[config.mk]
export PLATFORM = ihp-sg13g2
export DESIGN_NAME = i2c_target_regs
export DESIGN_NICKNAME = d
export VERILOG_FILES = /design/src/rtl/i2c_pkg.sv /design/src/rtl/i2c_bus_sync.sv /design/src/rtl/i2c_target_regs.sv
export SDC_FILE = /design/constraint.sdc
export NUM_CORES = 1
export LEC_CHECK = 0
export BUFFER_PORTS_ARGS = -buffer_cell sg13g2_buf_2
export CORE_ASPECT_RATIO = 1.1
export CORE_MARGIN = 24
export CORE_UTILIZATION = 38
export CTS_CLUSTER_DIAMETER = 200
export DETAILED_ROUTE_END_ITERATION = 6
export PLACE_DENSITY = 0.52
export SLEW_MARGIN = 20
export SYNTH_ARGS = -nofsm -noshare
export SYNTH_HDL_FRONTEND = slang
export SYNTH_SLANG_ARGS = --single-unit
[constraint.sdc]
create_clock -name clk_100k -period 2.7 [get_ports clk_100k]
set_clock_uncertainty 0.05 [all_clocks]
set_input_delay 0.54 -clock clk_100k [delete_from_list [all_inputs] [get_ports clk_100k]]
set_output_delay 0.54 -clock clk_100k [all_outputs]
set_load 0.05 [all_outputs]
[src/rtl/i2c_pkg.sv]
// Shared I2C definitions: FSM state encoding (also used by the master's
// debug decode), default target address and ACK/NACK bus levels.
package i2c_pkg;

    typedef enum logic [3:0] {
        ST_IDLE      = 4'd0,
        ST_ADDR      = 4'd1,
        ST_ADDR_ACK  = 4'd2,
        ST_REG       = 4'd3,
        ST_REG_ACK   = 4'd4,
        ST_WDATA     = 4'd5,
        ST_WDATA_ACK = 4'd6,
        ST_RDATA     = 4'd7,
        ST_RDATA_ACK = 4'd8,
        ST_WAIT_STOP = 4'd9
    } i2c_state_e;

    localparam logic [6:0] I2C_DEV_ADDR_DEFAULT = 7'h18;
    localparam logic       I2C_ACK              = 1'b0;
    localparam logic       I2C_NACK             = 1'b1;

    // Zero-extended state for the 8-bit debug port.
    function automatic logic [7:0] state_debug(input i2c_state_e s);
        return {4'b0000, s};
    endfunction

endpackage

[src/rtl/i2c_bus_sync.sv]
// Synchronises SCL/SDA into the sampling clock domain and derives
// single-cycle scl_rise/scl_fall and START/STOP condition pulses.
module i2c_bus_sync
    import i2c_pkg::*;
(
    input  logic clk_100k,
    input  logic reset,
    input  logic scl_i,
    input  logic sda_i,
    output logic sda_s,
    output logic scl_rise,
    output logic scl_fall,
    output logic start_det,
    output logic stop_det
);

    // [0] first sync stage, [1] synchronised level, [2] previous level
    logic [2:0] scl_pipe_q, scl_pipe_d;
    logic [2:0] sda_pipe_q, sda_pipe_d;

    // Next values of the synchroniser/edge-detect shift chains.
    always_comb begin
        scl_pipe_d = {scl_pipe_q[1:0], scl_i};
        sda_pipe_d = {sda_pipe_q[1:0], sda_i};
    end

    // Synchroniser flops; reset to the idle (released, high) bus level.
    always_ff @(posedge clk_100k) begin
        if (reset) begin
            scl_pipe_q <= 3'b111;
            sda_pipe_q <= 3'b111;
        end else begin
            scl_pipe_q <= scl_pipe_d;
            sda_pipe_q <= sda_pipe_d;
        end
    end

    assign sda_s     = sda_pipe_q[1];
    assign scl_rise  = scl_pipe_q[1] & ~scl_pipe_q[2];
    assign scl_fall  = ~scl_pipe_q[1] & scl_pipe_q[2];
    assign start_det = scl_pipe_q[1] & scl_pipe_q[2] & sda_pipe_q[2] & ~sda_pipe_q[1];
    assign stop_det  = scl_pipe_q[1] & scl_pipe_q[2] & ~sda_pipe_q[2] & sda_pipe_q[1];

endmodule

[src/rtl/i2c_target_regs.sv]
// I2C target responder with an inline 8-bit register file. Supports
// register-pointer writes with auto-increment bursts and pointer reads
// (with repeated START). SDA is only ever pulled low, never driven high.
module i2c_target_regs
    import i2c_pkg::*;
#(
    parameter logic [6:0] DEV_ADDR = I2C_DEV_ADDR_DEFAULT,
    parameter int         NREGS    = 16,
    parameter int         PTR_W    = 4
) (
    input  logic             clk_100k,
    input  logic             reset,
    input  logic             scl_i,
    input  logic             sda_i,
    output logic             sda_oe,
    input  logic [PTR_W-1:0] loc_addr,
    output logic [7:0]       loc_rdata,
    output logic             wr_strobe,
    output logic [PTR_W-1:0] wr_addr,
    output logic [7:0]       wr_data,
    output logic             busy,
    output logic [7:0]       i2c_state
);

    logic sda_s, scl_rise, scl_fall, start_det, stop_det;

    i2c_bus_sync u_sync (
        .clk_100k  (clk_100k),
        .reset     (reset),
        .scl_i     (scl_i),
        .sda_i     (sda_i),
        .sda_s     (sda_s),
        .scl_rise  (scl_rise),
        .scl_fall  (scl_fall),
        .start_det (start_det),
        .stop_det  (stop_det)
    );

    i2c_state_e       state_q, state_d;
    logic [3:0]       bit_cnt_q, bit_cnt_d;
    logic [7:0]       shift_q, shift_d;
    logic             rw_q, rw_d;
    logic [PTR_W-1:0] ptr_q, ptr_d;
    logic             sda_oe_q, sda_oe_d;
    logic             busy_q, busy_d;
    logic             wr_strobe_q, wr_strobe_d;
    logic [PTR_W-1:0] wr_addr_q, wr_addr_d;
    logic [7:0]       wr_data_q, wr_data_d;

    logic [7:0]       regs_q [NREGS];
    logic             reg_we_s;
    logic [7:0]       reg_wdata_s;
    logic [7:0]       shift_in_s;
    logic [7:0]       cur_reg_s;

    assign shift_in_s = {shift_q[6:0], sda_s};
    assign cur_reg_s  = regs_q[ptr_q];

    // Next-state and output logic; START/STOP override any scl edge.
    always_comb begin
        state_d     = state_q;
        bit_cnt_d   = bit_cnt_q;
        shift_d     = shift_q;
        rw_d        = rw_q;
        ptr_d       = ptr_q;
        sda_oe_d    = sda_oe_q;
        busy_d      = busy_q;
        wr_strobe_d = 1'b0;
        wr_addr_d   = wr_addr_q;
        wr_data_d   = wr_data_q;
        reg_we_s    = 1'b0;
        reg_wdata_s = shift_in_s;

        if (start_det) begin
            state_d   = ST_ADDR;
            bit_cnt_d = 4'd0;
            sda_oe_d  = 1'b0;
            busy_d    = 1'b0;
        end else if (stop_det) begin
            state_d   = ST_IDLE;
            sda_oe_d  = 1'b0;
            busy_d    = 1'b0;
        end else begin
            case (state_q)
                ST_IDLE: begin
                    sda_oe_d = 1'b0;
                end
                ST_ADDR: begin
                    if (scl_rise && bit_cnt_q != 4'd8) begin
                        shift_d   = shift_in_s;
                        bit_cnt_d = bit_cnt_q + 4'd1;
                    end else if (scl_fall && bit_cnt_q == 4'd8) begin
                        if (shift_q[7:1] == DEV_ADDR) begin
                            state_d  = ST_ADDR_ACK;
                            sda_oe_d = 1'b1;
                            busy_d   = 1'b1;
                            rw_d     = shift_q[0];
                        end else begin
                            state_d  = ST_WAIT_STOP;
                        end
                    end else begin
                        bit_cnt_d = bit_cnt_q;
                    end
                end
                ST_ADDR_ACK: begin
                    if (scl_fall) begin
                        if (rw_q == 1'b0) begin
                            state_d   = ST_REG;
                            sda_oe_d  = 1'b0;
                            bit_cnt_d = 4'd0;
                        end else begin
                            // First read bit goes out right as the ACK clock ends.
                            state_d   = ST_RDATA;
                            shift_d   = cur_reg_s;
                            sda_oe_d  = ~cur_reg_s[7];
                            bit_cnt_d = 4'd1;
                        end
                    end else begin
                        state_d = ST_ADDR_ACK;
                    end
                end
                ST_REG: begin
                    if (scl_rise && bit_cnt_q != 4'd8) begin
                        shift_d   = shift_in_s;
                        bit_cnt_d = bit_cnt_q + 4'd1;
                    end else if (scl_fall && bit_cnt_q == 4'd8) begin
                        ptr_d    = shift_q[PTR_W-1:0];
                        sda_oe_d = 1'b1;
                        state_d  = ST_REG_ACK;
                    end else begin
                        bit_cnt_d = bit_cnt_q;
                    end
                end
                ST_REG_ACK: begin
                    if (scl_fall) begin
                        sda_oe_d  = 1'b0;
                        bit_cnt_d = 4'd0;
                        state_d   = ST_WDATA;
                    end else begin
                        state_d = ST_REG_ACK;
                    end
                end
                ST_WDATA: begin
                    if (scl_rise && bit_cnt_q != 4'd8) begin
                        shift_d   = shift_in_s;
                        bit_cnt_d = bit_cnt_q + 4'd1;
                        // Commit on the 8th data bit; the strobe follows one cycle later.
                        if (bit_cnt_q == 4'd7) begin
                            reg_we_s    = 1'b1;
                            wr_strobe_d = 1'b1;
                            wr_addr_d   = ptr_q;
                            wr_data_d   = shift_in_s;
                        end else begin
                            reg_we_s = 1'b0;
                        end
                    end else if (scl_fall && bit_cnt_q == 4'd8) begin
                        sda_oe_d = 1'b1;
                        state_d  = ST_WDATA_ACK;
                    end else begin
                        bit_cnt_d = bit_cnt_q;
                    end
                end
                ST_WDATA_ACK: begin
                    if (scl_fall) begin
                        sda_oe_d  = 1'b0;
                        ptr_d     = ptr_q + PTR_W'(1);
                        bit_cnt_d = 4'd0;
                        state_d   = ST_WDATA;
                    end else begin
                        state_d = ST_WDATA_ACK;
                    end
                end
                ST_RDATA: begin
                    if (scl_fall) begin
                        if (bit_cnt_q == 4'd8) begin
                            sda_oe_d = 1'b0;
                            state_d  = ST_RDATA_ACK;
                        end else begin
                            shift_d   = {shift_q[6:0], 1'b0};
                            sda_oe_d  = ~shift_q[6];
                            bit_cnt_d = bit_cnt_q + 4'd1;
                        end
                    end else begin
                        state_d = ST_RDATA;
                    end
                end
                ST_RDATA_ACK: begin
                    if (scl_rise) begin
                        if (sda_s == I2C_NACK) begin
                            state_d = ST_WAIT_STOP;
                        end else begin
                            ptr_d = ptr_q + PTR_W'(1);
                        end
                    end else if (scl_fall) begin
                        shift_d   = cur_reg_s;
                        sda_oe_d  = ~cur_reg_s[7];
                        bit_cnt_d = 4'd1;
                        state_d   = ST_RDATA;
                    end else begin
                        state_d = ST_RDATA_ACK;
                    end
                end
                ST_WAIT_STOP: begin
                    sda_oe_d = 1'b0;
                end
                default: begin
                    state_d  = ST_IDLE;
                    sda_oe_d = 1'b0;
                    busy_d   = 1'b0;
                end
            endcase
        end
    end

    // Control/status flops.
    always_ff @(posedge clk_100k) begin
        if (reset) begin
            state_q     <= ST_IDLE;
            bit_cnt_q   <= 4'd0;
            shift_q     <= 8'h00;
            rw_q        <= 1'b0;
            ptr_q       <= '0;
            sda_oe_q    <= 1'b0;
            busy_q      <= 1'b0;
            wr_strobe_q <= 1'b0;
            wr_addr_q   <= '0;
            wr_data_q   <= 8'h00;
        end else begin
            state_q     <= state_d;
            bit_cnt_q   <= bit_cnt_d;
            shift_q     <= shift_d;
            rw_q        <= rw_d;
            ptr_q       <= ptr_d;
            sda_oe_q    <= sda_oe_d;
            busy_q      <= busy_d;
            wr_strobe_q <= wr_strobe_d;
            wr_addr_q   <= wr_addr_d;
            wr_data_q   <= wr_data_d;
        end
    end

    // Register file: cleared on reset, written from the bus at the pointer.
    always_ff @(posedge clk_100k) begin
        if (reset) begin
            for (int i = 0; i < NREGS; i++) begin
                regs_q[i] <= 8'h00;
            end
        end else if (reg_we_s) begin
            regs_q[ptr_q] <= reg_wdata_s;
        end
    end

    assign loc_rdata = regs_q[loc_addr];
    assign sda_oe    = sda_oe_q;
    assign wr_strobe = wr_strobe_q;
    assign wr_addr   = wr_addr_q;
    assign wr_data   = wr_data_q;
    assign busy      = busy_q;
    assign i2c_state = state_debug(state_q);

endmodule

# Word-level counts from Yosys, hierarchy flattened
# Memory sizes are Yosys's and may differ from the RTL's. A register that Yosys moved wholly into a read port is not among the register bits.
# Index checks and enable logic that the tools add are counted.
# totals
word_cells,172
ramBits,128
memories,1
reg_bits,42
# memory_table
name,depth,width,rd,rd_clocked_by_memory_dff,wr,line,source
regs_q,16,8,2,1,16,i2c_target_regs.sv:50,logic [7:0] regs_q [NREGS];
# classes
muxes,71
n_addsub,2
n_eq_ne,44
n_reduce_logical,23
bitwise,18
# op_table
op,n
2-to-1 mux 4 bit,28
2-to-1 mux 8 bit,8
one-hot mux 4 bit (9 select lines),1
"inequality test 2 bit, second input constant",17
one-hot mux 8 bit (4 select lines),1
"inequality test 4 bit, second input constant",7
2-to-1 mux 1 bit,27
AND reduction 9 bit,3
"== test 4 x 3 -> 1 bit, second input constant",5
one-hot mux 4 bit (5 select lines),1
AND reduction 10 bit,2
"== test 4 bit, second input constant",3
one-hot mux 4 bit (3 select lines),1
inverter 1 bit,11
OR reduction 9 bit,1
"adder 4 x 1 -> 4 bit, second input constant",2
"== test 4 x 2 -> 1 bit, second input constant",2
AND reduction 8 bit,1
OR reduction 2 bit,4
OR reduction 8 bit,1
AND 1 bit,7
"== test 7 x 5 -> 1 bit, second input constant",1
"inequality test 2 x 1 -> 1 bit, second input constant",3
one-hot mux 1 bit (6 select lines),1
other kinds (18),20

# Longest topological paths before layout
# Gate-level depths: netlist (run 1).
# logic_depth
word_depth,12
depth_mapped,10

# Modules after synthesis
# Synthesis (run 1) repeated with hierarchy kept, for this count alone.
# hier_totals
cells_unflattened,973
area_unflattened_um2,18831.5
# by_module_without_submodules
mod,n_inst,seq_area_each_um2,cells_per_inst,area_per_inst_um2
i2c_target_regs,1,8230.1,953,18401.5
i2c_bus_sync,1,293.9,20,430.0

# Worst setup path before layout (run 1)
# No wires, ideal clock.
# synth_timing
path_kind,input-to-output
start,input port loc_addr[2]
end,output port loc_rdata[0]
arrival_time_ps,1666
stages,4
slack_ps,444
path_cell_list,buf_1 -> buf_1 -> mux4_1 -> mux4_1
# synth_via
elab_chain_cells,1
# synth_rtl
item,line,source
from (decl),i2c_target_regs.sv:16,"input logic [PTR_W-1:0] loc_addr,"
memory (16 x 8 bit),-,
to (decl),i2c_target_regs.sv:17,"output logic [7:0] loc_rdata,"
# Every way passes these cells.

# Worst setup path in the final report (run 1)
# layout_timing
start,input port loc_addr[0]
end,output port loc_rdata[5]
# Same word-level chain as after synthesis.

==> results of run 1 <==
-- where the power goes --
group | internal (mW) | switching, mW
combinational | 0.109 | 0.102
sequential | 3.49 | 0.00374
clock | 1.77 | 0.898
-- kinds of logic after synthesis --
family / synth area share (%)
AND/OR/NAND/NOR: 21.2
flip-flops: 45.4
other: 0.0773
buffers and inverters: 6.17
AO/OA/AOI/OAI: 10.6
multiplexers: 16.6
-- flip-flops by register name, summed over array words and instances, names as in the netlist, 3 cells and up, named ones only --
signal / cells
shift_q: 8
regs_q: 128
bit_cnt_q: 4
ptr_q: 4
state_q: 4
u_sync.sda_pipe_q: 3
u_sync.scl_pipe_q: 3
wr_data: 8
wr_addr: 4
-- cell type report --
type / instances / area, sq um
inverters: 15 / 83.5
flip-flops and latches: 174 / 8520
fillers: 2949 / 27000
clock buffers: 49 / 1500
clock inverters: 14 / 76.2
multi-input cells: 759 / 9090
repair buffers: 158 / 1230
tie cells: 178 / 1290
-- metal layers --
layer	vias to the layer above	part of all wire, %	wire length [um]	global-route usage [%]
Metal1	4270	-	-	-
Metal3	180	43	18300	11.8
Metal5	-	0	0	0
Metal4	0	3.7	1580	0.333
Metal2	3847	54	23000	19.5
-- worst max-delay path: stages --
cell and delay (ns):
buf_2 0.14, buf_4 0.20, buf_1 0.16, mux4_1 0.26, mux4_1 0.21, buf_2 0.15
-- worst max path at each step --
| stage | cells past startpoint | slack (ns) | end | from |
|---|---|---|---|---|
| finish | 6 | 0.44 | loc_rdata[5] | loc_addr[0] |
| global route | 6 | 0.37 | loc_rdata[5] | loc_addr[0] |
| CTS | 6 | 0.42 | loc_rdata[5] | loc_addr[0] |
| floorplan | 4 | 0.44 | loc_rdata[0] | loc_addr[2] |
| detailed placement | 6 | 0.42 | loc_rdata[5] | loc_addr[0] |
| global placement | 5 | 0.45 | loc_rdata[0] | loc_addr[2] |
-- cells in the final DEF (no fill, tap or decap), types with 10 or more instances in the layout --
cell type  Yosys  final
nor2b_1       23     23
o21ai_1      140    140
nor4_2        12     12
nor3_1        16     16
a221oi_1      10     10
buf_2         16     36
nand2_1      182    182
a22oi_1       10     10
tiehi          1    174
nor2_1        34     34
nand2b_1     140    140
mux4_1        69     69
buf_8         12     33
a21oi_1       43     43
buf_1         79    120
inv_1         14     28
buf_16         1     16
dfrbpq_1     174    174
mux2_1        27     27
-- metrics by stage --
stage	power, mW	setup WS, ns	area, sq um
3_3_place_gp	3.73	0.454	20200
5_1_grt	6.55	0.368	21800
3_5_place_dp	3.73	0.418	20200
4_1_cts	6.41	0.419	21800
6_report	6.37	0.436	21800
2_1_floorplan	3.70	0.444	20100
==> key figures, run 1 <==
Logic synthesis
  – Mapped Area: 18800 sq um
  – Largest cells by area after synthesis: dfrbpq_1 45%, mux4_1 14%, nand2_1 7.0%
  – Synth Register Bits: 174
  – Prevailing post-synth register cell: dfrbpq_1
  – Syn_area_per_cell: 17.7 sq um
  – Post-synth top area cell: dfrbpq_1
  – Synth cell count leaders: 182 x nand2_1, 174 x dfrbpq_1, 140 x nand2b_1, 140 x o21ai_1, 79 x buf_1
  – Netlist cell types: 35
  – Yosys warns: 1
  – Post-synth top area share: 45.4%
  – Post-synthesis sequential area ratio: 45.4%
  – Post-Syn Instances: 1060
  – Most instantiated library cell after synthesis: nand2_1

GRT
  – Final global-route overflow total: 0
  – Global-route wire length before repair: 64200 um
  – Vias in the first global route: 8539
  – GRT Total Usage: 7.71%
  – Largest net degree at the start of global routing: 17
  – Initial antenna violation count: 0

Setup path
  – Reg2reg end: regs_q[9][3]$_SDFFCE_PN0P_
  – Worst R2R Setup Slack: around 0.6 ns
  – R2r startpoint: u_sync.scl_pipe_q[2]$_SDFF_PP1_
  – Startpoint types: input port
  – CP Class: in2out
  – Reg2reg path depth: 9
  – Worst endpoint data arrival time: 1.67 ns
  – Crit end category: output port
  – Worst-path maximum fanout: 8
  – Req. time, crit path: approximately 2.1 ns

Detailed routing
  – # DRC: 0
  – DR WL/cell: 31.8 um
  – DR vias/cell: 6.16
  – Via count: 8297
  – Drt total wl: 42900 um
  – Detail Route Antenna Nets: 0
  – 1st-iter DRT viols: approximately 510
  – Detailed Routing Iterations Pass 1: 5

Die
  – Starting Density: 38.5%
  – TAP cells: 0
  – Core ar.: around 50000 sq um
  – Die Ht: 281 um
  – Die area: 73100 sq um
  – Row count: 61
  – I/O pin total: 39
  – Die W: 260 um

Job
  – Max cap viols: 0

Pwr
  – Leakage power: approximately 1800 nW
  – Power Dens Cells: 292 nW/um^2
  – Peak supply drop: about 5.4 mV

Outcome
  – Status: finished with violations
  – Failing checks: fanout limit

Place
  – DP HPWL: roughly 33000 um
  – PortBufs: 34
  – Final GP Congestion: 0.484
  – Dpl cells: approximately 1300

Clocking
  – CTS resizes: 0
  – Worst-Skew Late Latency: about 0.38 ns
  – Post-CTS Setup Bufs: 0
  – Worst-case clock buffer depth: 3
  – Clock slew at reported path FFs: 0.03 ns
  – CTS Sinks: approximately 170
  – CTS buffer count: 49
  – CTS tree: built
  – CTS Hold Bufs: 0
  – H-tree depth: 5
  – Clock root cell: buf_8

Worst hold path
  – Hold Path Cell Cnt: 1
  – Min-Delay Endpoint: u_sync.scl_pipe_q[1]$_SDFF_PP1_
  – Hold_sp: u_sync.scl_pipe_q[0]$_SDFF_PP1_
  – Worst min path class: reg2reg

Timing
  – Pins Over Slew Limit: 0
  – Worst Max-Slew Pin Slew: 0.524 ns
  – Finish-stage setup viols: 0
  – Max-fanout violation count: 1
  – Setup TNS: 0 ns
  – Max-slew headroom: 79.1%
  – Final Critical Period: between 2 and 2.5 ns
  – Final period util: 83.9%
  – Final hold violations: 0
  – Peak Freq: 442 MHz
  – RSZ-0062 raised after global routing: no
  – Hold slack: between 0.2 and 0.25 ns

Layout
  – # nets final: 1343
  – P&R area growth vs syn: 16.0%
  – Share of layout cells above drive strength 1: 8.17%
  – Final core occ: 44.7%
  – Non-Filler Instances: 1347
  – ANT cells: 0
No activity file was read; power rests on OpenSTA's default activity.
==> inputs of run 2 (changes only) <==
ABC_AREA = 1   (was not set)
clock period = 2.3 ns   (was 2.7 ns; I/O delays follow)
==> run 2 against run 1 <==
The flow still finishes with violations (fanout limit); area after synthesis is 2.0% higher; clock-buffer cell count unchanged; critical path depth rose by 4; power increased by 45%; sequential share of layout area down 1.2 points; combinational power increased to 8.2 times the previous value; non-clock buffer count up 19; synthesized cell count grew 41%; critical path type unchanged; largest power group unchanged; sequential power up 25%; hold slack got worse by 0.037 ns.
==> key figures, run 2 <==
Die
  – Die area: 74300 sq um (+1.7%)
  – TAP cells: 0 (unchanged)
  – I/O pin total: 39 (unchanged)
  – Die W: 262 um (+0.82%)
  – Row count: 61 (unchanged)
  – Core ar.: 49400 sq um (+1.1%)
  – Starting Density: 38.8% (+0.34 points)
  – Die Ht: 284 um (+0.83%)

Logic synthesis
  – Synth Register Bits: 174 (unchanged)
  – Post-synthesis sequential area ratio: 44.5% (-0.90 points)
  – Synth cell count leaders: 372 x nand2_1, 304 x nand3_1, 174 x dfrbpq_1, 133 x inv_1, 121 x o21ai_1
  – Mapped Area: 19200 sq um (+2.0%)
  – Post-synth top area share: 44.5% (-0.90 points)
  – Post-synth top area cell: dfrbpq_1
  – Prevailing post-synth register cell: dfrbpq_1
  – Netlist cell types: 28 (-20%)
  – Yosys warns: 1 (unchanged)
  – Most instantiated library cell after synthesis: nand2_1
  – Post-Syn Instances: 1490 (+41%)
  – Syn_area_per_cell: 12.9 sq um (-27%)
  – Largest cells by area after synthesis: dfrbpq_1 44%, nand3_1 14%, nand2_1 14%

Outcome
  – Failing checks: fanout limit
  – Status: finished with violations

Detailed routing
  – DR WL/cell: 28.4 um (-11%)
  – Detail Route Antenna Nets: 0 (unchanged)
  – # DRC: 0 (unchanged)
  – Detailed Routing Iterations Pass 1: 4 (-1)
  – DR vias/cell: 5.93 (-3.8%)
  – Drt total wl: 50800 um (+18%)
  – Via count: 10600 (+28%)
  – 1st-iter DRT viols: 571 (+12%)

Timing
  – Max-fanout violation count: 1 (unchanged)
  – Finish-stage setup viols: 0 (unchanged)
  – Peak Freq: between 400 and 500 MHz
  – Final hold violations: 0 (unchanged)
  – Setup TNS: 0 ns (unchanged)
  – Worst Max-Slew Pin Slew: 0.511 ns (-0.0130 ns)
  – Max-slew headroom: 79.6% (+0.52 points)
  – Pins Over Slew Limit: 0 (unchanged)
  – RSZ-0062 raised after global routing: no
  – Final period util: 93.3%
  – Final Critical Period: ~2.1 ns

Setup path
  – Crit end category: output port
  – Crit path to: loc_rdata[2]
  – R2r startpoint: state_q[0]$_SDFFE_PP0P_
  – Worst R2R Setup Slack: 0.31 ns (-0.29 ns)
  – Worst-path maximum fanout: 8 (unchanged)
  – Reg2reg end: regs_q[11][4]$_SDFFCE_PN0P_
  – Reg2reg path depth: 11 (+2)
  – CP Class: in2out
  – Worst setup path startpoint: loc_addr[0]
  – Startpoint types: input port
  – Worst endpoint data arrival time: 1.64 ns (-0.03 ns)
  – Req. time, crit path: 1.79 ns (-0.32 ns)

Clocking
  – CTS Hold Bufs: 0 (unchanged)
  – Post-CTS Setup Bufs: 0 (unchanged)
  – CTS Sinks: 174 (unchanged)
  – CTS resizes: 0 (unchanged)
  – Worst-Skew Late Latency: 0.37 ns (about the same)
  – CTS tree: built
  – Clock root cell: buf_8
  – H-tree depth: 5 (unchanged)
  – Worst-case clock buffer depth: 3 (unchanged)
  – CTS buffer count: 49 (unchanged)
  – Clock slew at reported path FFs: 0.03 ns (about the same)

Layout
  – Filler Cells Inserted: 3160 (+7.2%)
  – P&R area growth vs syn: 17.4%
  – Post-route design area: 22500 sq um (+3.3%)
  – Largest Register: regs_q
  – Non-Filler Instances: 1791 (+33%)
  – Most common cell after layout, fill and taps aside: nand2_1
  – # nets final: 1787 (+33%)
  – Max reg flops: 128 (unchanged)
  – ANT cells: 0 (unchanged)
  – Share of layout cells above drive strength 1: 6.92% (-1.2 points)
  – Most frequent cells in the layout: 372 x nand2_1, 304 x nand3_1, 174 x dfrbpq_1, 174 x tiehi, 147 x inv_1
  – Final core occ: 45.6% (+0.94 points)

Worst hold path
  – Worst min path class: in2reg

Place
  – Dpl cells: 1728 (+35%)
  – DP HPWL: 39800 um (+20%)
  – Final GP Congestion: 0.504 (+4.2%)
  – Post-DP Area: 20900 sq um (+3.5%)
  – PortBufs: 34 (unchanged)

Job
  – Max cap viols: 0 (unchanged)

Pwr
  – Peak supply drop: 18.0 mV (+240%)
  – Total Power Consumption: 9.25 mW (+45%)
  – Power Dens Cells: 411 nW/um^2 (+40%)
  – Leakage power: 1740 nW (-2.1%)

GRT
  – GRT Total Usage: 9.00% (+1.3 points)
  – Global-route wire length before repair: 75700 um (+18%)
  – Final global-route overflow total: 0 (unchanged)
  – Initial antenna violation count: 0 (unchanged)
  – Largest net degree at the start of global routing: 17 (unchanged)
  – Vias in the first global route: 10300 (+21%)
==> run 2: changes by cell type in the layout (fill, tap and decap cells not counted), sizes merged, moves of 9 or more <==
cell    previous run  this run
nor4              14         3
a21oi             43       105
nand2            185       384
nand3              4       304
buf              207       226
o21ai            140       121
a22oi             10         1
mux2              27         0
inv               29       158
nor2              36        66
mux4              69         0
nand2b           141        29
a221oi            10         0
==> run 2: worst max-delay path, stage by stage <==
cell and delay, ns:
buf_2 0.10, buf_1 0.17, buf_1 0.19, buf_1 0.15
o21ai_1 0.09, a21oi_1 0.08, nand3b_1 0.09, nand3_1 0.09
nand2_1 0.05, buf_2 0.16
==> run 2: per-stage QoR <==
stage          hold slack [ns]  setup slack, ns
2_1_floorplan            0.203            0.444
3_3_place_gp             0.216            0.194
3_5_place_dp             0.217            0.164
4_1_cts                  0.163            0.161
5_1_grt                  0.153           0.0283
6_report                 0.195            0.154
==> run 2: cells by family after synthesis <==
logic type      Yosys count  share of synthesized area [%]
simple gates            827                           35.6
buf+inv                 259                           8.99
compound gates          227                           10.8
flops                   174                           44.5
other cells               2                         0.0757
xor+xnor                  1                         0.0757
==> run 2: worst min-delay path by stage <==
stage	cells after the start	slack (ns)	to	from
after floorplan	1	0.20	u_sync.scl_pipe_q[1]$_SDFF_PP1_	u_sync.scl_pipe_q[0]$_SDFF_PP1_
after global placement	1	0.22	u_sync.scl_pipe_q[1]$_SDFF_PP1_	u_sync.scl_pipe_q[0]$_SDFF_PP1_
after detailed placement	1	0.22	u_sync.scl_pipe_q[1]$_SDFF_PP1_	u_sync.scl_pipe_q[0]$_SDFF_PP1_
after CTS	2	0.16	u_sync.sda_pipe_q[0]$_SDFF_PP1_	sda_i
after global routing	2	0.15	u_sync.sda_pipe_q[0]$_SDFF_PP1_	sda_i
final	2	0.19	u_sync.sda_pipe_q[0]$_SDFF_PP1_	sda_i
==> run 2: power by group <==
part           total [mW]  switching [mW]  internal, mW
logic                1.73            1.22         0.507
registers            4.36           0.121          4.24
clock network        3.16            1.07          2.08
total                9.25            2.42          6.83
==> run 2: layer usage <==
layer   wire (um)  GRT usage (%)  up-vias
Metal5         88              0        -
Metal4       2420          0.238       11
Metal3      23100           14.6      338
Metal2      25200           21.9     4868
Metal1          -              -     5396
==> run 2: final cells by class <==
cell class	instances	area, sq um	share of cell area (%)
clock buffers	49	1500	6.68
clock inverters	14	76.2	0.339
inverters	144	818	3.64
multi-input cells	1055	8910	39.6
flip-flops and latches	174	8520	37.9
tie cells	178	1290	5.74
repair buffers	177	1390	6.17
==> inputs of run 3 (changes only) <==
PLACE_DENSITY = 0.54   (was 0.52)
SLEW_MARGIN = 0   (was 20)
clock period = 1.9 ns   (was 2.3 ns; I/O delays follow)
==> run 3 against run 2 <==
The run still ends with fanout limit unresolved; global-route usage is 0.12 points lower; via count is 0.25% lower; first-iteration DRC count is 23% higher; hold slack worse by 0.083 ns; critical path type unchanged.
==> key figures, run 3 (same netlist as run 2, synthesis figures left out) <==
Detailed routing
  – Detail Route Antenna Nets: 0 (unchanged)
  – # DRC: 0 (unchanged)
  – Drt total wl: 50100 um (-1.4%)
  – Via count: 10600 (-0.25%)
  – Detailed Routing Iterations Pass 1: 5 (+1)
  – DR WL/cell: 27.6 um (-2.7%)
  – 1st-iter DRT viols: 704 (+23%)
  – DR vias/cell: 5.83 (-1.6%)

Worst hold path
  – Worst min path class: in2reg

Setup path
  – Worst endpoint data arrival time: 1.41 ns (-0.23 ns)
  – CP Class: in2out
  – Req. time, crit path: 1.47 ns (-0.32 ns)
  – Worst-path maximum fanout: 8 (unchanged)
  – Crit end category: output port
  – Startpoint types: input port

Timing
  – Pins Over Slew Limit: 0 (unchanged)
  – RSZ-0062 raised after global routing: no
  – Final period util: 96.8%
  – Setup TNS: 0 ns (unchanged)
  – Peak Freq: between 500 and 600 MHz
  – Max-slew headroom: 84.8% (+5.2 points)
  – Worst Max-Slew Pin Slew: 0.381 ns (-0.130 ns)
  – Finish-stage setup viols: 0 (unchanged)
  – Max-fanout violation count: 1 (unchanged)
  – Final hold violations: 0 (unchanged)
  – Final Critical Period: roughly 1.8 ns

Job
  – Max cap viols: 0 (unchanged)

GRT
  – Initial antenna violation count: 0 (unchanged)
  – Vias in the first global route: 10300 (-0.26%)
  – Gr busiest metal: Metal2
  – GRT Total Usage: 8.88% (-0.12 points)
  – Final global-route overflow total: 0 (unchanged)
  – Largest net degree at the start of global routing: 17 (unchanged)
  – Metal2 usage: 21.2% (-0.71 points)
  – GR Util Metal3: 14.9% (+0.22 points)
  – Global-route wire length before repair: 74800 um (-1.2%)
  – Metal4 usage: 0.122% (-0.12 points)

Clocking
  – CTS tree: built
  – Worst-Skew Late Latency: 0.38 ns (about the same)
  – CTS Hold Bufs: 0 (unchanged)
  – H-tree depth: 5 (unchanged)
  – Worst-case clock buffer depth: 3 (unchanged)
  – CTS buffer count: 49 (unchanged)
  – CTS Sinks: 174 (unchanged)
  – Clock slew at reported path FFs: 0.03 ns (about the same)
  – Post-CTS Setup Bufs: 0 (unchanged)
  – Clock root cell: buf_8

Pwr
  – Leakage power: 1730 nW (-0.93%)
  – Combinational cell fraction of total power: 19.3% (+0.6 points)
  – Psw: 2.92 mW (+21%)
  – Sw Share: 26.0% (-0.16 points)
  – Peak supply drop: 24.7 mV (+37%)
  – Power Dens Cells: 490 nW/um^2 (+19%)
  – Clock Power Share: 33.8% (-0.4 points)
  – Sequential share of power: 46.9% (-0.3 points)
  – Pint: 8.32 mW (+22%)

Layout
  – Most frequent cells in the layout: 369 x nand2_1, 304 x nand3_1, 174 x dfrbpq_1, 174 x tiehi, 147 x inv_1
  – ANT cells: 0 (unchanged)
  – Post-route design area: 22900 sq um (+1.9%)
  – Share of layout cells above drive strength 1: 8.71% (+1.8 points)
  – Max reg flops: 128 (unchanged)
  – Most common cell after layout, fill and taps aside: nand2_1
  – Largest Register: regs_q
  – P&R area growth vs syn: 19.7%
  – # nets final: 1811 (+1.3%)

Place
  – Post-DP Area: 21300 sq um (+1.7%)
  – DP HPWL: 39700 um (-0.45%)
  – Final GP Congestion: 0.502 (-0.48%)
  – PortBufs: 34 (unchanged)

Die
  – Core ar.: 49400 sq um (unchanged)
  – Starting Density: 38.8% (unchanged)
  – TAP cells: 0 (unchanged)
  – Die area: 74300 sq um (unchanged)
  – Die W: 262 um (unchanged)
  – Die Ht: 284 um (unchanged)
  – I/O pin total: 39 (unchanged)
  – Row count: 61 (unchanged)

Outcome
  – Status: finished with violations
  – Failing checks: fanout limit
[run 3: cell types whose count changed in the layout (fill, tap and decap cells not counted)]
cell	previous run	this run
nand2_1	372	369
nand2_2	12	15
buf_8	35	44
buf_4	0	11
buf_1	135	128
buf_2	40	51
[run 3: power groups by stage]
stage / clock (mW) / combinational [mW] / sequential [mW]
after CTS: 3.85 / 2.13 / 5.27
after global routing: 4.02 / 2.39 / 5.28
after floorplan: 0 / 1.46 / 5.26
after global placement: 0 / 2.11 / 5.31
after detailed placement: 0 / 2.12 / 5.32
final: 3.80 / 2.16 / 5.27
[run 3: area by class of cell]
class	instances	area, sq um
multi-input combinational	1055	8920
fill	3145	26400
clock inverter	14	76.2
timing repair buffer	201	1810
inverter	144	818
tie	178	1290
sequential	174	8520
clock buffer	49	1500
[run 3: final timing paths]
path,start,end,slack [ns],cells after the start
max,loc_addr[2],loc_rdata[1],0.06,10
min,scl_i,u_sync.scl_pipe_q[0]$_SDFF_PP1_,0.11,2
max reg2reg,u_sync.scl_pipe_q[1]$_SDFF_PP1_,regs_q[9][5]$_SDFFCE_PN0P_,0.20,13
min reg2reg,u_sync.scl_pipe_q[0]$_SDFF_PP1_,u_sync.scl_pipe_q[1]$_SDFF_PP1_,0.22,1
[run 3: timing repair]
item,CTS,global route
setup endpoints to repair,8,8
resized for setup,2,14
pin swaps,0,1
[run 3: critical path, cell delays in order]
cell and delay (ns):
buf_2 0.09, buf_8 0.08, buf_4 0.11, buf_2 0.12, a21oi_1 0.08, o21ai_1 0.06
nand3_1 0.18, nand3_1 0.08, nand2_1 0.11, buf_4 0.14
[run 3: metal layers]
layer,up-vias,wire [um]
Metal4,8,2500
Metal5,-,18
Metal1,5454,-
Metal3,320,23200
Metal2,4804,24300
[run 3: metrics by stage]
step / instances / worst slack [ns] / power, mW / utilization, % / hold slack [ns]
after floorplan: 1666 / 0.204 / 6.72 / - / 0.203
after global placement: 1751 / 0.105 / 7.42 / 43.1 / 0.204
after detailed placement: 1752 / -0.0813 / 7.43 / 43.1 / 0.209
after CTS: 1815 / 0.0100 / 11.2 / 46.3 / 0.0756
after global routing: 1815 / 0.000590 / 11.7 / 46.5 / 0.0741
final: 1815 / 0.0610 / 11.2 / 46.5 / 0.112
